**src/rtl/mpf_vtp_pkg.sv**
```systemverilog
// ---------------------------------------------------------------------------
// mpf_vtp_pkg
// Shared types for the VTP software page-table walker host I/O path.
//   t_cci_clAddr          : 42-bit CCI cache-line address
//   t_cci_clData          : 512-bit CCI cache-line data
//   t_mpf_vtp_pt_host_wr  : one buffered walker write {addr, data}
//   VTP_PT_RSP_*_BIT      : bit positions inside a translation response word
//   t_host_io_state       : RUN / DRAIN state of the host I/O shim
// ---------------------------------------------------------------------------
package mpf_vtp_pkg;

  localparam int CCI_CLADDR_WIDTH = 42;
  localparam int CCI_CLDATA_WIDTH = 512;
  localparam int VTP_PT_WORD_WIDTH = 64;

  typedef logic [CCI_CLADDR_WIDTH-1:0] t_cci_clAddr;
  typedef logic [CCI_CLDATA_WIDTH-1:0] t_cci_clData;

  typedef struct packed {
    t_cci_clAddr                  addr;
    logic [VTP_PT_WORD_WIDTH-1:0] data;
  } t_mpf_vtp_pt_host_wr;

  localparam int VTP_PT_RSP_NOT_PRESENT_BIT = 0;
  localparam int VTP_PT_RSP_BIG_PAGE_BIT    = 1;

  typedef enum logic {
    ST_RUN   = 1'b0,
    ST_DRAIN = 1'b1
  } t_host_io_state;

  // A walker write only ever fills the low 64 bits of a host line.
  function automatic t_cci_clData host_wr_line(input logic [VTP_PT_WORD_WIDTH-1:0] word);
    return {{(CCI_CLDATA_WIDTH-VTP_PT_WORD_WIDTH){1'b0}}, word};
  endfunction

endpackage

```
**src/rtl/cci_mpf_prim_fifo_lutram.sv**
```systemverilog
// ---------------------------------------------------------------------------
// cci_mpf_prim_fifo_lutram
// Small distributed-RAM FIFO.
//   clk, reset (async, active-high)
//   enq_data / enq_en : push (ignored when full)
//   notFull           : space for at least one entry
//   first             : head entry (fall-through when REGISTER_OUTPUT=0)
//   deq_en            : pop head (ignored when empty)
//   notEmpty          : at least one entry present
// Parameters: N_DATA_BITS, N_ENTRIES (power of 2, >=2), REGISTER_OUTPUT.
// ---------------------------------------------------------------------------
module cci_mpf_prim_fifo_lutram #(
  parameter int N_DATA_BITS     = 32,
  parameter int N_ENTRIES       = 4,
  parameter int REGISTER_OUTPUT = 0
) (
  input  logic                   clk,
  input  logic                   reset,
  input  logic [N_DATA_BITS-1:0] enq_data,
  input  logic                   enq_en,
  output logic                   notFull,
  output logic [N_DATA_BITS-1:0] first,
  input  logic                   deq_en,
  output logic                   notEmpty
);

  localparam int AW = $clog2(N_ENTRIES);
  localparam int CW = $clog2(N_ENTRIES + 1);

  logic [N_DATA_BITS-1:0] r_mem [N_ENTRIES];
  logic [AW-1:0]          r_wr_ptr;
  logic [AW-1:0]          r_rd_ptr;
  logic [CW-1:0]          r_count;
  logic                   w_enq;
  logic                   w_deq;

  assign notFull  = (r_count != CW'(N_ENTRIES));
  assign notEmpty = (r_count != '0);
  assign w_enq    = enq_en && notFull;
  assign w_deq    = deq_en && notEmpty;

  always_ff @(posedge clk) begin
    if (w_enq) r_mem[r_wr_ptr] <= enq_data;
  end

  always_ff @(posedge clk or posedge reset) begin
    if (reset) begin
      r_wr_ptr <= '0;
      r_rd_ptr <= '0;
      r_count  <= '0;
    end else begin
      if (w_enq) r_wr_ptr <= r_wr_ptr + AW'(1);
      if (w_deq) r_rd_ptr <= r_rd_ptr + AW'(1);
      case ({w_enq, w_deq})
        2'b10:   r_count <= r_count + CW'(1);
        2'b01:   r_count <= r_count - CW'(1);
        default: r_count <= r_count;
      endcase
    end
  end

  generate
    if (REGISTER_OUTPUT == 0) begin : g_comb_out
      assign first = r_mem[r_rd_ptr];
    end else begin : g_reg_out
      // Pre-read the slot that will be the head after this edge; bypass the
      // incoming word when it lands in exactly that slot (FIFO was emptying).
      logic [AW-1:0]          w_rd_ptr_next;
      logic [N_DATA_BITS-1:0] r_first;
      assign w_rd_ptr_next = r_rd_ptr + AW'(w_deq);
      always_ff @(posedge clk) begin
        r_first <= (w_enq && (r_wr_ptr == w_rd_ptr_next)) ? enq_data : r_mem[w_rd_ptr_next];
      end
      assign first = r_first;
    end
  endgenerate

endmodule

```
**src/rtl/mpf_vtp_pt_sw_host_io.sv**
```systemverilog
// ---------------------------------------------------------------------------
// mpf_vtp_pt_sw_host_io
// Host I/O shim below the software page-table walker.
//   write_en/addr/data, write_rdy : walker ring-buffer writes into a FIFO
//   c1_tx_valid/addr/data         : single-line host writes (1-cycle pulses)
//   c1_almost_full, c1_rx_wr_ack  : host channel back-pressure / completions
//   buf_paddr_valid               : ring address changed -> drain in-flight writes
//   rsp_in_valid/data             : host translation response (CSR write)
//   read_data_en/read_data        : registered response strobe to the walker
//   drain_busy, err_ack_underflow : status
//   stat_writes, stat_rsps        : counters, live only with
//                                   MPF_VTP_PT_SW_HOST_IO_STATS_EN defined
// Parameters: FIFO_DEPTH (power of 2, >=2), MAX_OUTSTANDING (>=1).
// ---------------------------------------------------------------------------
module mpf_vtp_pt_sw_host_io
  import mpf_vtp_pkg::*;
#(
  parameter int FIFO_DEPTH      = 4,
  parameter int MAX_OUTSTANDING = 8
) (
  input  logic         clk,
  input  logic         reset,
  input  logic         write_en,
  input  logic [41:0]  write_addr,
  input  logic [63:0]  write_data,
  output logic         write_rdy,
  output logic         c1_tx_valid,
  output logic [41:0]  c1_tx_addr,
  output logic [511:0] c1_tx_data,
  input  logic         c1_almost_full,
  input  logic         c1_rx_wr_ack,
  input  logic         buf_paddr_valid,
  input  logic         rsp_in_valid,
  input  logic [63:0]  rsp_in_data,
  output logic         read_data_en,
  output logic [63:0]  read_data,
  output logic         drain_busy,
  output logic         err_ack_underflow,
  output logic [31:0]  stat_writes,
  output logic [31:0]  stat_rsps
);

  localparam int OW = $clog2(MAX_OUTSTANDING + 1);
  localparam logic [OW-1:0] MAX_OUT = OW'(MAX_OUTSTANDING);

  t_host_io_state      r_state;
  logic                r_tx_valid;
  t_cci_clAddr         r_tx_addr;
  logic [63:0]         r_tx_word;
  logic [OW-1:0]       r_outstanding;
  logic                r_err_underflow;
  logic                r_rd_en;
  logic [63:0]         r_rd_data;

  t_mpf_vtp_pt_host_wr w_enq_entry;
  t_mpf_vtp_pt_host_wr w_head;
  logic                w_fifo_not_full;
  logic                w_fifo_not_empty;
  logic                w_enq;
  logic                w_issue;

  // Gated by reset so every output reads 0 while reset is held.
  assign write_rdy   = !reset && (r_state == ST_RUN) && w_fifo_not_full;
  assign w_enq       = write_en && write_rdy;
  assign w_enq_entry = '{addr: write_addr, data: write_data};
  assign w_issue     = w_fifo_not_empty && !c1_almost_full && (r_outstanding < MAX_OUT);

  cci_mpf_prim_fifo_lutram #(
    .N_DATA_BITS     ($bits(t_mpf_vtp_pt_host_wr)),
    .N_ENTRIES       (FIFO_DEPTH),
    .REGISTER_OUTPUT (0)
  ) u_wr_fifo (
    .clk      (clk),
    .reset    (reset),
    .enq_data (w_enq_entry),
    .enq_en   (w_enq),
    .notFull  (w_fifo_not_full),
    .first    (w_head),
    .deq_en   (w_issue),
    .notEmpty (w_fifo_not_empty)
  );

  always_ff @(posedge clk or posedge reset) begin
    if (reset) begin
      r_state         <= ST_RUN;
      r_tx_valid      <= 1'b0;
      r_tx_addr       <= '0;
      r_tx_word       <= '0;
      r_outstanding   <= '0;
      r_err_underflow <= 1'b0;
      r_rd_en         <= 1'b0;
      r_rd_data       <= '0;
    end else begin
      // Host write issue stage
      r_tx_valid <= w_issue;
      if (w_issue) begin
        r_tx_addr <= w_head.addr;
        r_tx_word <= w_head.data;
      end

      // Outstanding writes; an ack at zero is a host protocol error
      case ({w_issue, c1_rx_wr_ack})
        2'b10:   r_outstanding <= r_outstanding + OW'(1);
        2'b01:   if (r_outstanding != '0) r_outstanding <= r_outstanding - OW'(1);
        default: r_outstanding <= r_outstanding;
      endcase
      if (c1_rx_wr_ack && (r_outstanding == '0)) r_err_underflow <= 1'b1;

      // Drain: wait until nothing is queued, on the wire, or unacknowledged.
      case (r_state)
        ST_RUN:   if (buf_paddr_valid) r_state <= ST_DRAIN;
        ST_DRAIN: if (!w_fifo_not_empty && (r_outstanding == '0) && !r_tx_valid)
                    r_state <= ST_RUN;
        default:  r_state <= ST_RUN;
      endcase

      // Response path is independent of the write side
      r_rd_en <= rsp_in_valid;
      if (rsp_in_valid) r_rd_data <= rsp_in_data;
    end
  end

  assign c1_tx_valid       = r_tx_valid;
  assign c1_tx_addr        = r_tx_addr;
  assign c1_tx_data        = host_wr_line(r_tx_word);
  assign read_data_en      = r_rd_en;
  assign read_data         = r_rd_data;
  assign drain_busy        = (r_state == ST_DRAIN);
  assign err_ack_underflow = r_err_underflow;

`ifdef MPF_VTP_PT_SW_HOST_IO_STATS_EN
  logic [31:0] r_stat_writes;
  logic [31:0] r_stat_rsps;

  always_ff @(posedge clk or posedge reset) begin
    if (reset) begin
      r_stat_writes <= '0;
      r_stat_rsps   <= '0;
    end else begin
      if (w_issue)      r_stat_writes <= r_stat_writes + 32'd1;
      if (rsp_in_valid) r_stat_rsps   <= r_stat_rsps + 32'd1;
    end
  end

  assign stat_writes = r_stat_writes;
  assign stat_rsps   = r_stat_rsps;
`else
  assign stat_writes = '0;
  assign stat_rsps   = '0;
`endif

endmodule

```
**config.mk**
```make
export PLATFORM = ihp-sg13g2
export DESIGN_NAME = mpf_vtp_pt_sw_host_io
export DESIGN_NICKNAME = d
export VERILOG_FILES = /design/src/rtl/mpf_vtp_pkg.sv /design/src/rtl/cci_mpf_prim_fifo_lutram.sv /design/src/rtl/mpf_vtp_pt_sw_host_io.sv
export SDC_FILE = /design/constraint.sdc
export NUM_CORES = 1
export LEC_CHECK = 0
export BUFFER_PORTS_ARGS = -buffer_cell sg13g2_buf_1
export CORE_AREA = 20 20 357 360
export DETAILED_ROUTE_END_ITERATION = 12
export DIE_AREA = 0 0 377 380
export GPL_TIMING_DRIVEN = 0
export PLACE_DENSITY = 0.71
export SLEW_MARGIN = 10
export SYNTH_ARGS = -nofsm -noshare
export SYNTH_HDL_FRONTEND = slang
export SYNTH_SLANG_ARGS = --single-unit
```
**constraint.sdc**
```tcl
create_clock -name clk -period 13.7 [get_ports clk]
set_clock_uncertainty 0.15 [all_clocks]
set_input_delay 2.74 -clock clk [delete_from_list [all_inputs] [get_ports clk]]
set_output_delay 2.74 -clock clk [all_outputs]
set_load 0.01 [all_outputs]
```
==> flow_metrics.tcl, run 1 <==
set metrics [dict create \
    synth_top_flop_cell "dfrbpq_1" \
    post_cts_resized 0 \
    antenna_cells 0 \
    num_io_pins 864 \
    synthToLayoutAreaGrowth_pct 28.9 \
    core_area_sq_um 113000 \
    status "finished, violations left" \
    ys_types 32 \
    slew_headroom_pct 78.8 \
    well_tap_count 0 \
    layout_commonest_cell "buf_1" \
    syn_avg_cell_area_sq_um 25.4 \
    drtIter0Drc 767 \
    dr_total_vias 16969 \
    required_ns 10.81 \
    cts-root-buf "buf_16" \
    violations "max-fanout violations" \
    cp_max_fo 4 \
    r2r-start "drain_busy" \
    power_density_nw_per_um2 99.0 \
    grt_max_degree 17 \
    ir_drop_v 0.00121 \
    fmax_mhz 161 \
    cts_tree "done" \
    regToRegSetupSlack_ns 11.43 \
    grt_overflow_total 0 \
    cts_buffers 94 \
    routabilityCongestion 0.660 \
    grt_pass1_vias 18264 \
    drt_pass1_iterations 4 \
    cts_setup_buffers 0 \
    drv_fanout 1 \
    maxCapViolCount 0 \
    antenna_found_initial 11 \
    hold_viol 0 \
    netlist_instances 1992 \
    report.final.slew_viol_count 0 \
    post-route-min-period_ns 6.20 \
    rsz0062_at_grt "false" \
    hp-start "r_tx_word[29]" \
    dieArea_sq_um 143000 \
    synth-warning-count 1 \
    drc 0 \
    most-common-layout-cells "1012 x buf_1, 609 x dfrbpq_1, 595 x mux2_1" \
    p_total_uw 6460 \
    clk_latency_ns 0.35 \
    io_buffers 350 \
    synth_seq_area_share_pct 58.9 \
    setup_viol 0 \
    ys_ff_latch 609 \
    h-tree-depth 4 \
    initial_core_util_pct 44.7 \
    cts.sinks 609 \
    whs_path_depth 1 \
    postPlaceCellArea_sq_um 60800 \
    cts_buffer_depth 3 \
    leakagePower_uw 3.45 \
    worstMarginPinSlew_ns 0.533 \
    die_h_um 380 \
    cts_hold_buffers 0 \
    drive_gt1_share_pct 4.98 \
    drt-vias-per-instance 4.86 \
    fin_tns_setup_ns 0 \
    startpoint_type "input port" \
    rows 89 \
    wirelength_mm 118 \
    finalInstanceArea_sq_um 65200 \
    final_nets 3668 \
    netlist_area_sq_um 50600 \
    fin_crit_sh_pct 45.2 \
    hold_ws_ns 0.161 \
    critical_path_class "input port to output pin" \
    clkTransAtPathRegs_ns 0.02 \
    rr_worst_depth 11 \
    grt_use_total_pct 10.3 \
    die_w_um 377 \
    arrival_ns 3.31 \
    final_core_util_pct 57.6 \
    hpwl_mm 96.6 \
    grt_pass1_wl_mm 162 \
    fillCellCount 5624 \
    holdCritPathClass "register to register" \
    postRouteAntennaNets 0 \
    holdPathEnd "r_tx_word[29]" \
    wire_per_inst_um 33.7 \
    end_kind "output pin" \
    reg2reg_to "u_wr_fifo.r_mem[2][102]" \
]
-- cell families (layout without fill, tap and decap cells) --
| group | after synthesis | after routing | synth area share (%) |
|---|---|---|---|
| buffers and inverters | 622 | 1190 | 10.5 |
| AND/OR/NAND/NOR | 38 | 38 | 0.703 |
| other | 2 | 936 | 0.0287 |
| multiplexers | 701 | 701 | 29.3 |
| AO/OA/AOI/OAI | 13 | 13 | 0.283 |
| XOR/XNOR | 7 | 7 | 0.201 |
| flip-flops | 609 | 609 | 58.9 |
-- cells in the mapped netlist, types with 2 or more instances --
master | number | area (sq um)
dfrbpq_1 | 609 | 29800
mux2_1 | 595 | 10800
buf_1 | 543 | 3940
mux4_1 | 106 | 4040
buf_4 | 28 | 406
buf_8 | 22 | 519
buf_2 | 16 | 145
nand2_1 | 9 | 65.3
xnor2_1 | 7 | 102
buf_16 | 6 | 272
inv_1 | 6 | 32.7
nor3_1 | 6 | 54.4
nand3_1 | 5 | 45.4
nor2_1 | 4 | 29.0
o21ai_1 | 4 | 36.3
a22oi_1 | 3 | 32.5
and2_1 | 3 | 27.2
nand3b_1 | 3 | 38.1
a21oi_1 | 2 | 18.1
a221oi_1 | 2 | 29.0
or3_1 | 2 | 25.4
-- flip-flops by register name, summed over array words and instances (netlist names), 2 cells and up --
signal              cells
c1_tx_addr             42
r_outstanding           4
r_tx_word              64
read_data              64
u_wr_fifo.r_count       3
u_wr_fifo.r_mem       424
u_wr_fifo.r_rd_ptr      2
u_wr_fifo.r_wr_ptr      2
-- worst max-delay path, cell delays in order --
cell and delay (ns):
buf_1 0.08, or2_1 0.17, a21oi_2 0.12, buf_1 0.19
-- power by group --
group / total [uW] / internal, uW / switching, uW
Clock: 1570 / 1040 / 531
Sequential: 3510 / 3300 / 209
Combinational: 1380 / 857 / 521
Total: 6460 / 5190 / 1260
-- per-layer routing --
metal   wire length (um)  GRT usage, %  vias to the layer above  part of all wire (%)
Metal1                 -             -                     9181                     -
Metal2             60200          23.8                     7590                    51
Metal3             56100          18.1                      180                    48
Metal4              1310        0.0591                       18                   1.1
Metal5               179             0                        -                  0.15
-- per-stage QoR --
step / setup slack [ns] / cells
after floorplan: 7.46 / 2926
after global placement: 5.46 / 3276
after detailed placement: 7.47 / 3395
after CTS: 7.47 / 3494
after global routing: 7.43 / 3494
final: 7.50 / 3494
-- layout make-up --
| type | count | area, sq um | share of cell area [%] |
|---|---|---|---|
| plain buffers | 615 | 5280 | 8.10 |
| flip-flops and latches | 609 | 29800 | 45.7 |
| multi-input cells | 759 | 15400 | 23.7 |
| clock inverters | 1 | 5.44 | 0.00834 |
| repair buffers | 469 | 3400 | 5.22 |
| inverters | 7 | 43.5 | 0.0667 |
| tie cells | 936 | 6790 | 10.4 |
| clock buffers | 98 | 4450 | 6.81 |
-- how the worst max path moves through the flow --
stage	startpoint	endpoint	cells after the start
after floorplan	reset	c1_tx_addr[0]	1
after global placement	reset	c1_tx_addr[3]	2
after detailed placement	reset	write_rdy	4
after CTS	reset	write_rdy	4
after global routing	reset	write_rdy	4
final	reset	write_rdy	4
(Power assumes the default switching activity.)
==> inputs of run 2 (changes only) <==
--- a/config.mk
+++ b/config.mk
@@ -10,7 +10,7 @@
 export DETAILED_ROUTE_END_ITERATION = 12
 export DIE_AREA = 0 0 377 380
 export GPL_TIMING_DRIVEN = 0
-export PLACE_DENSITY = 0.71
+export PLACE_DENSITY = 0.74
 export SLEW_MARGIN = 10
 export SYNTH_ARGS = -nofsm -noshare
 export SYNTH_HDL_FRONTEND = slang
==> constraint.sdc (replaced) <==
create_clock -name clk -period 5 [get_ports clk]
set_clock_uncertainty 0.15 [all_clocks]
set_input_delay 1 -clock clk [delete_from_list [all_inputs] [get_ports clk]]
set_output_delay 1 -clock clk [all_outputs]
set_load 0.01 [all_outputs]
==> run 2 against run 1 <==
The flow still finishes with violations (max-fanout violations); final area barely moved; total power rose to 2.7 times the previous value; clock-buffer cell count did not move; die area did not move; critical path type is now input port to register; critical endpoint is now u_wr_fifo.r_mem[1][98].
==> flow_metrics.tcl, run 2 (synthesized netlist as in run 1, its figures left out) <==
set metrics [dict create \
    status "finished, violations left" \
    violations "max-fanout violations" \
    required_ns 5.07 \
    end_kind "register" \
    drc 0 \
    hold_ws_ns 0.153 \
    die_w_um 377 \
    power_density_nw_per_um2 271 \
    grt_pass1_vias 18184 \
    dieArea_sq_um 143000 \
    cts_setup_buffers 0 \
    drive_gt1_share_pct 4.98 \
    drv_fanout 1 \
    antenna_found_initial 10 \
    grt_max_degree 17 \
    worstMarginPinSlew_ns 0.524 \
    setup_viol 0 \
    die_h_um 380 \
    whs_path_depth 1 \
    cp_max_fo 8 \
    grt_pass1_wl_mm 162 \
    initial_core_util_pct 44.7 \
    synthToLayoutAreaGrowth_pct 28.9 \
    report.final.slew_viol_count 0 \
    fin_tns_setup_ns 0 \
    post_cts_resized 0 \
    hpwl_mm 96.0 \
    fin_crit_sh_pct 54.8 \
    final_nets 3667 \
    dr_total_vias 16913 \
    rows 89 \
    num_io_pins 864 \
    cts_buffer_depth 3 \
    clkTransAtPathRegs_ns 0.02 \
    layout_commonest_cell "buf_1" \
    routabilityCongestion 0.654 \
    io_buffers 350 \
    drt-vias-per-instance 4.84 \
    clk_latency_ns 0.34 \
    well_tap_count 0 \
    hold_viol 0 \
    postRouteAntennaNets 0 \
    fillCellCount 5672 \
    wire_per_inst_um 33.6 \
    ir_drop_v 0.00690 \
    rr_worst_depth 11 \
    register_area_sq_um 29800 \
    most-common-layout-cells "1011 x buf_1, 609 x dfrbpq_1, 595 x mux2_1" \
    cts_hold_buffers 0 \
    drtIter0Drc 796 \
    core_area_sq_um 113000 \
    cts_buffers 94 \
    regMostFlops "u_wr_fifo.r_mem" \
    drt_pass1_iterations 4 \
    cts.sinks 609 \
    fmax_mhz 365 \
    cts-root-buf "buf_16" \
    critical_path_class "input port to register" \
    rsz0062_at_grt "false" \
    holdCritPathClass "register to register" \
    dp_cells 3394 \
    arrival_ns 2.81 \
    post-route-min-period_ns 2.74 \
    dp_worst_setup_slack_ns 1.89 \
    grt_overflow_total 0 \
    wirelength_mm 117 \
    grt_use_total_pct 10.3 \
    largest_reg_flops 424 \
    leakagePower_uw 3.45 \
    p_total_uw 17700 \
    h-tree-depth 4 \
    setup_ws_ns 2.26 \
    maxCapViolCount 0 \
    final_cells 3495 \
    cts_tree "done" \
    multi_input_area_sq_um 15400 \
    slew_headroom_pct 79.1 \
    startpoint_type "input port" \
]
==> run 2: worst max-delay path: stages <==
cell      delay, ns
buf_1          0.06
or2_1          0.15
a21oi_2        0.09
and2_1         0.11
buf_8          0.08
nand3b_1       0.04
buf_4          0.19
buf_16         0.12
buf_1          0.29
buf_8          0.17
buf_1          0.27
mux2_1         0.23
==> run 2: layout make-up <==
class | count | area share (%)
diodes | 2 | 0.0167
plain buffers | 615 | 8.10
clock buffers | 98 | 6.81
clock inverters | 1 | 0.00834
inverters | 7 | 0.0667
multi-input cells | 759 | 23.7
flip-flops and latches | 609 | 45.7
tie cells | 936 | 10.4
repair buffers | 468 | 5.21
==> run 2: per-layer routing <==
| metal | global-route usage, % | wire length, um | vias to the layer above |
|---|---|---|---|
| Metal2 | 23.4 | 59300 | 7571 |
| Metal3 | 18.2 | 56400 | 147 |
| Metal1 | - | - | 9181 |
| Metal4 | 0.210 | 1620 | 14 |
| Metal5 | 0 | 122 | - |
==> run 2: path summary, 6_finish.rpt <==
kind	startpoint	to	slack [ns]
setup / recovery	reset	u_wr_fifo.r_mem[1][98]	2.26
hold / removal	err_ack_underflow	err_ack_underflow	0.15
setup reg to reg	drain_busy	u_wr_fifo.r_mem[1][98]	2.77
hold reg to reg	err_ack_underflow	err_ack_underflow	0.15
max in group asynchronous	reset	r_tx_word[46]	2.87
min in group asynchronous	reset	c1_tx_addr[22]	1.25
==> run 2: metrics by stage <==
| step | instance area, sq um | utilization [%] |
|---|---|---|
| 4_1_cts | 65200 | 57.6 |
| 5_1_grt | 65200 | 57.6 |
| 2_1_floorplan | 57400 | - |
| 3_3_place_gp | 59900 | 52.9 |
| 6_report | 65200 | 57.6 |
| 3_5_place_dp | 60800 | 53.7 |
==> run 2: report_power, final <==
part / total, uW / switching [uW] / internal (uW)
combinational: 3790 / 1440 / 2350
sequential: 9610 / 575 / 9040
clock: 4300 / 1450 / 2850
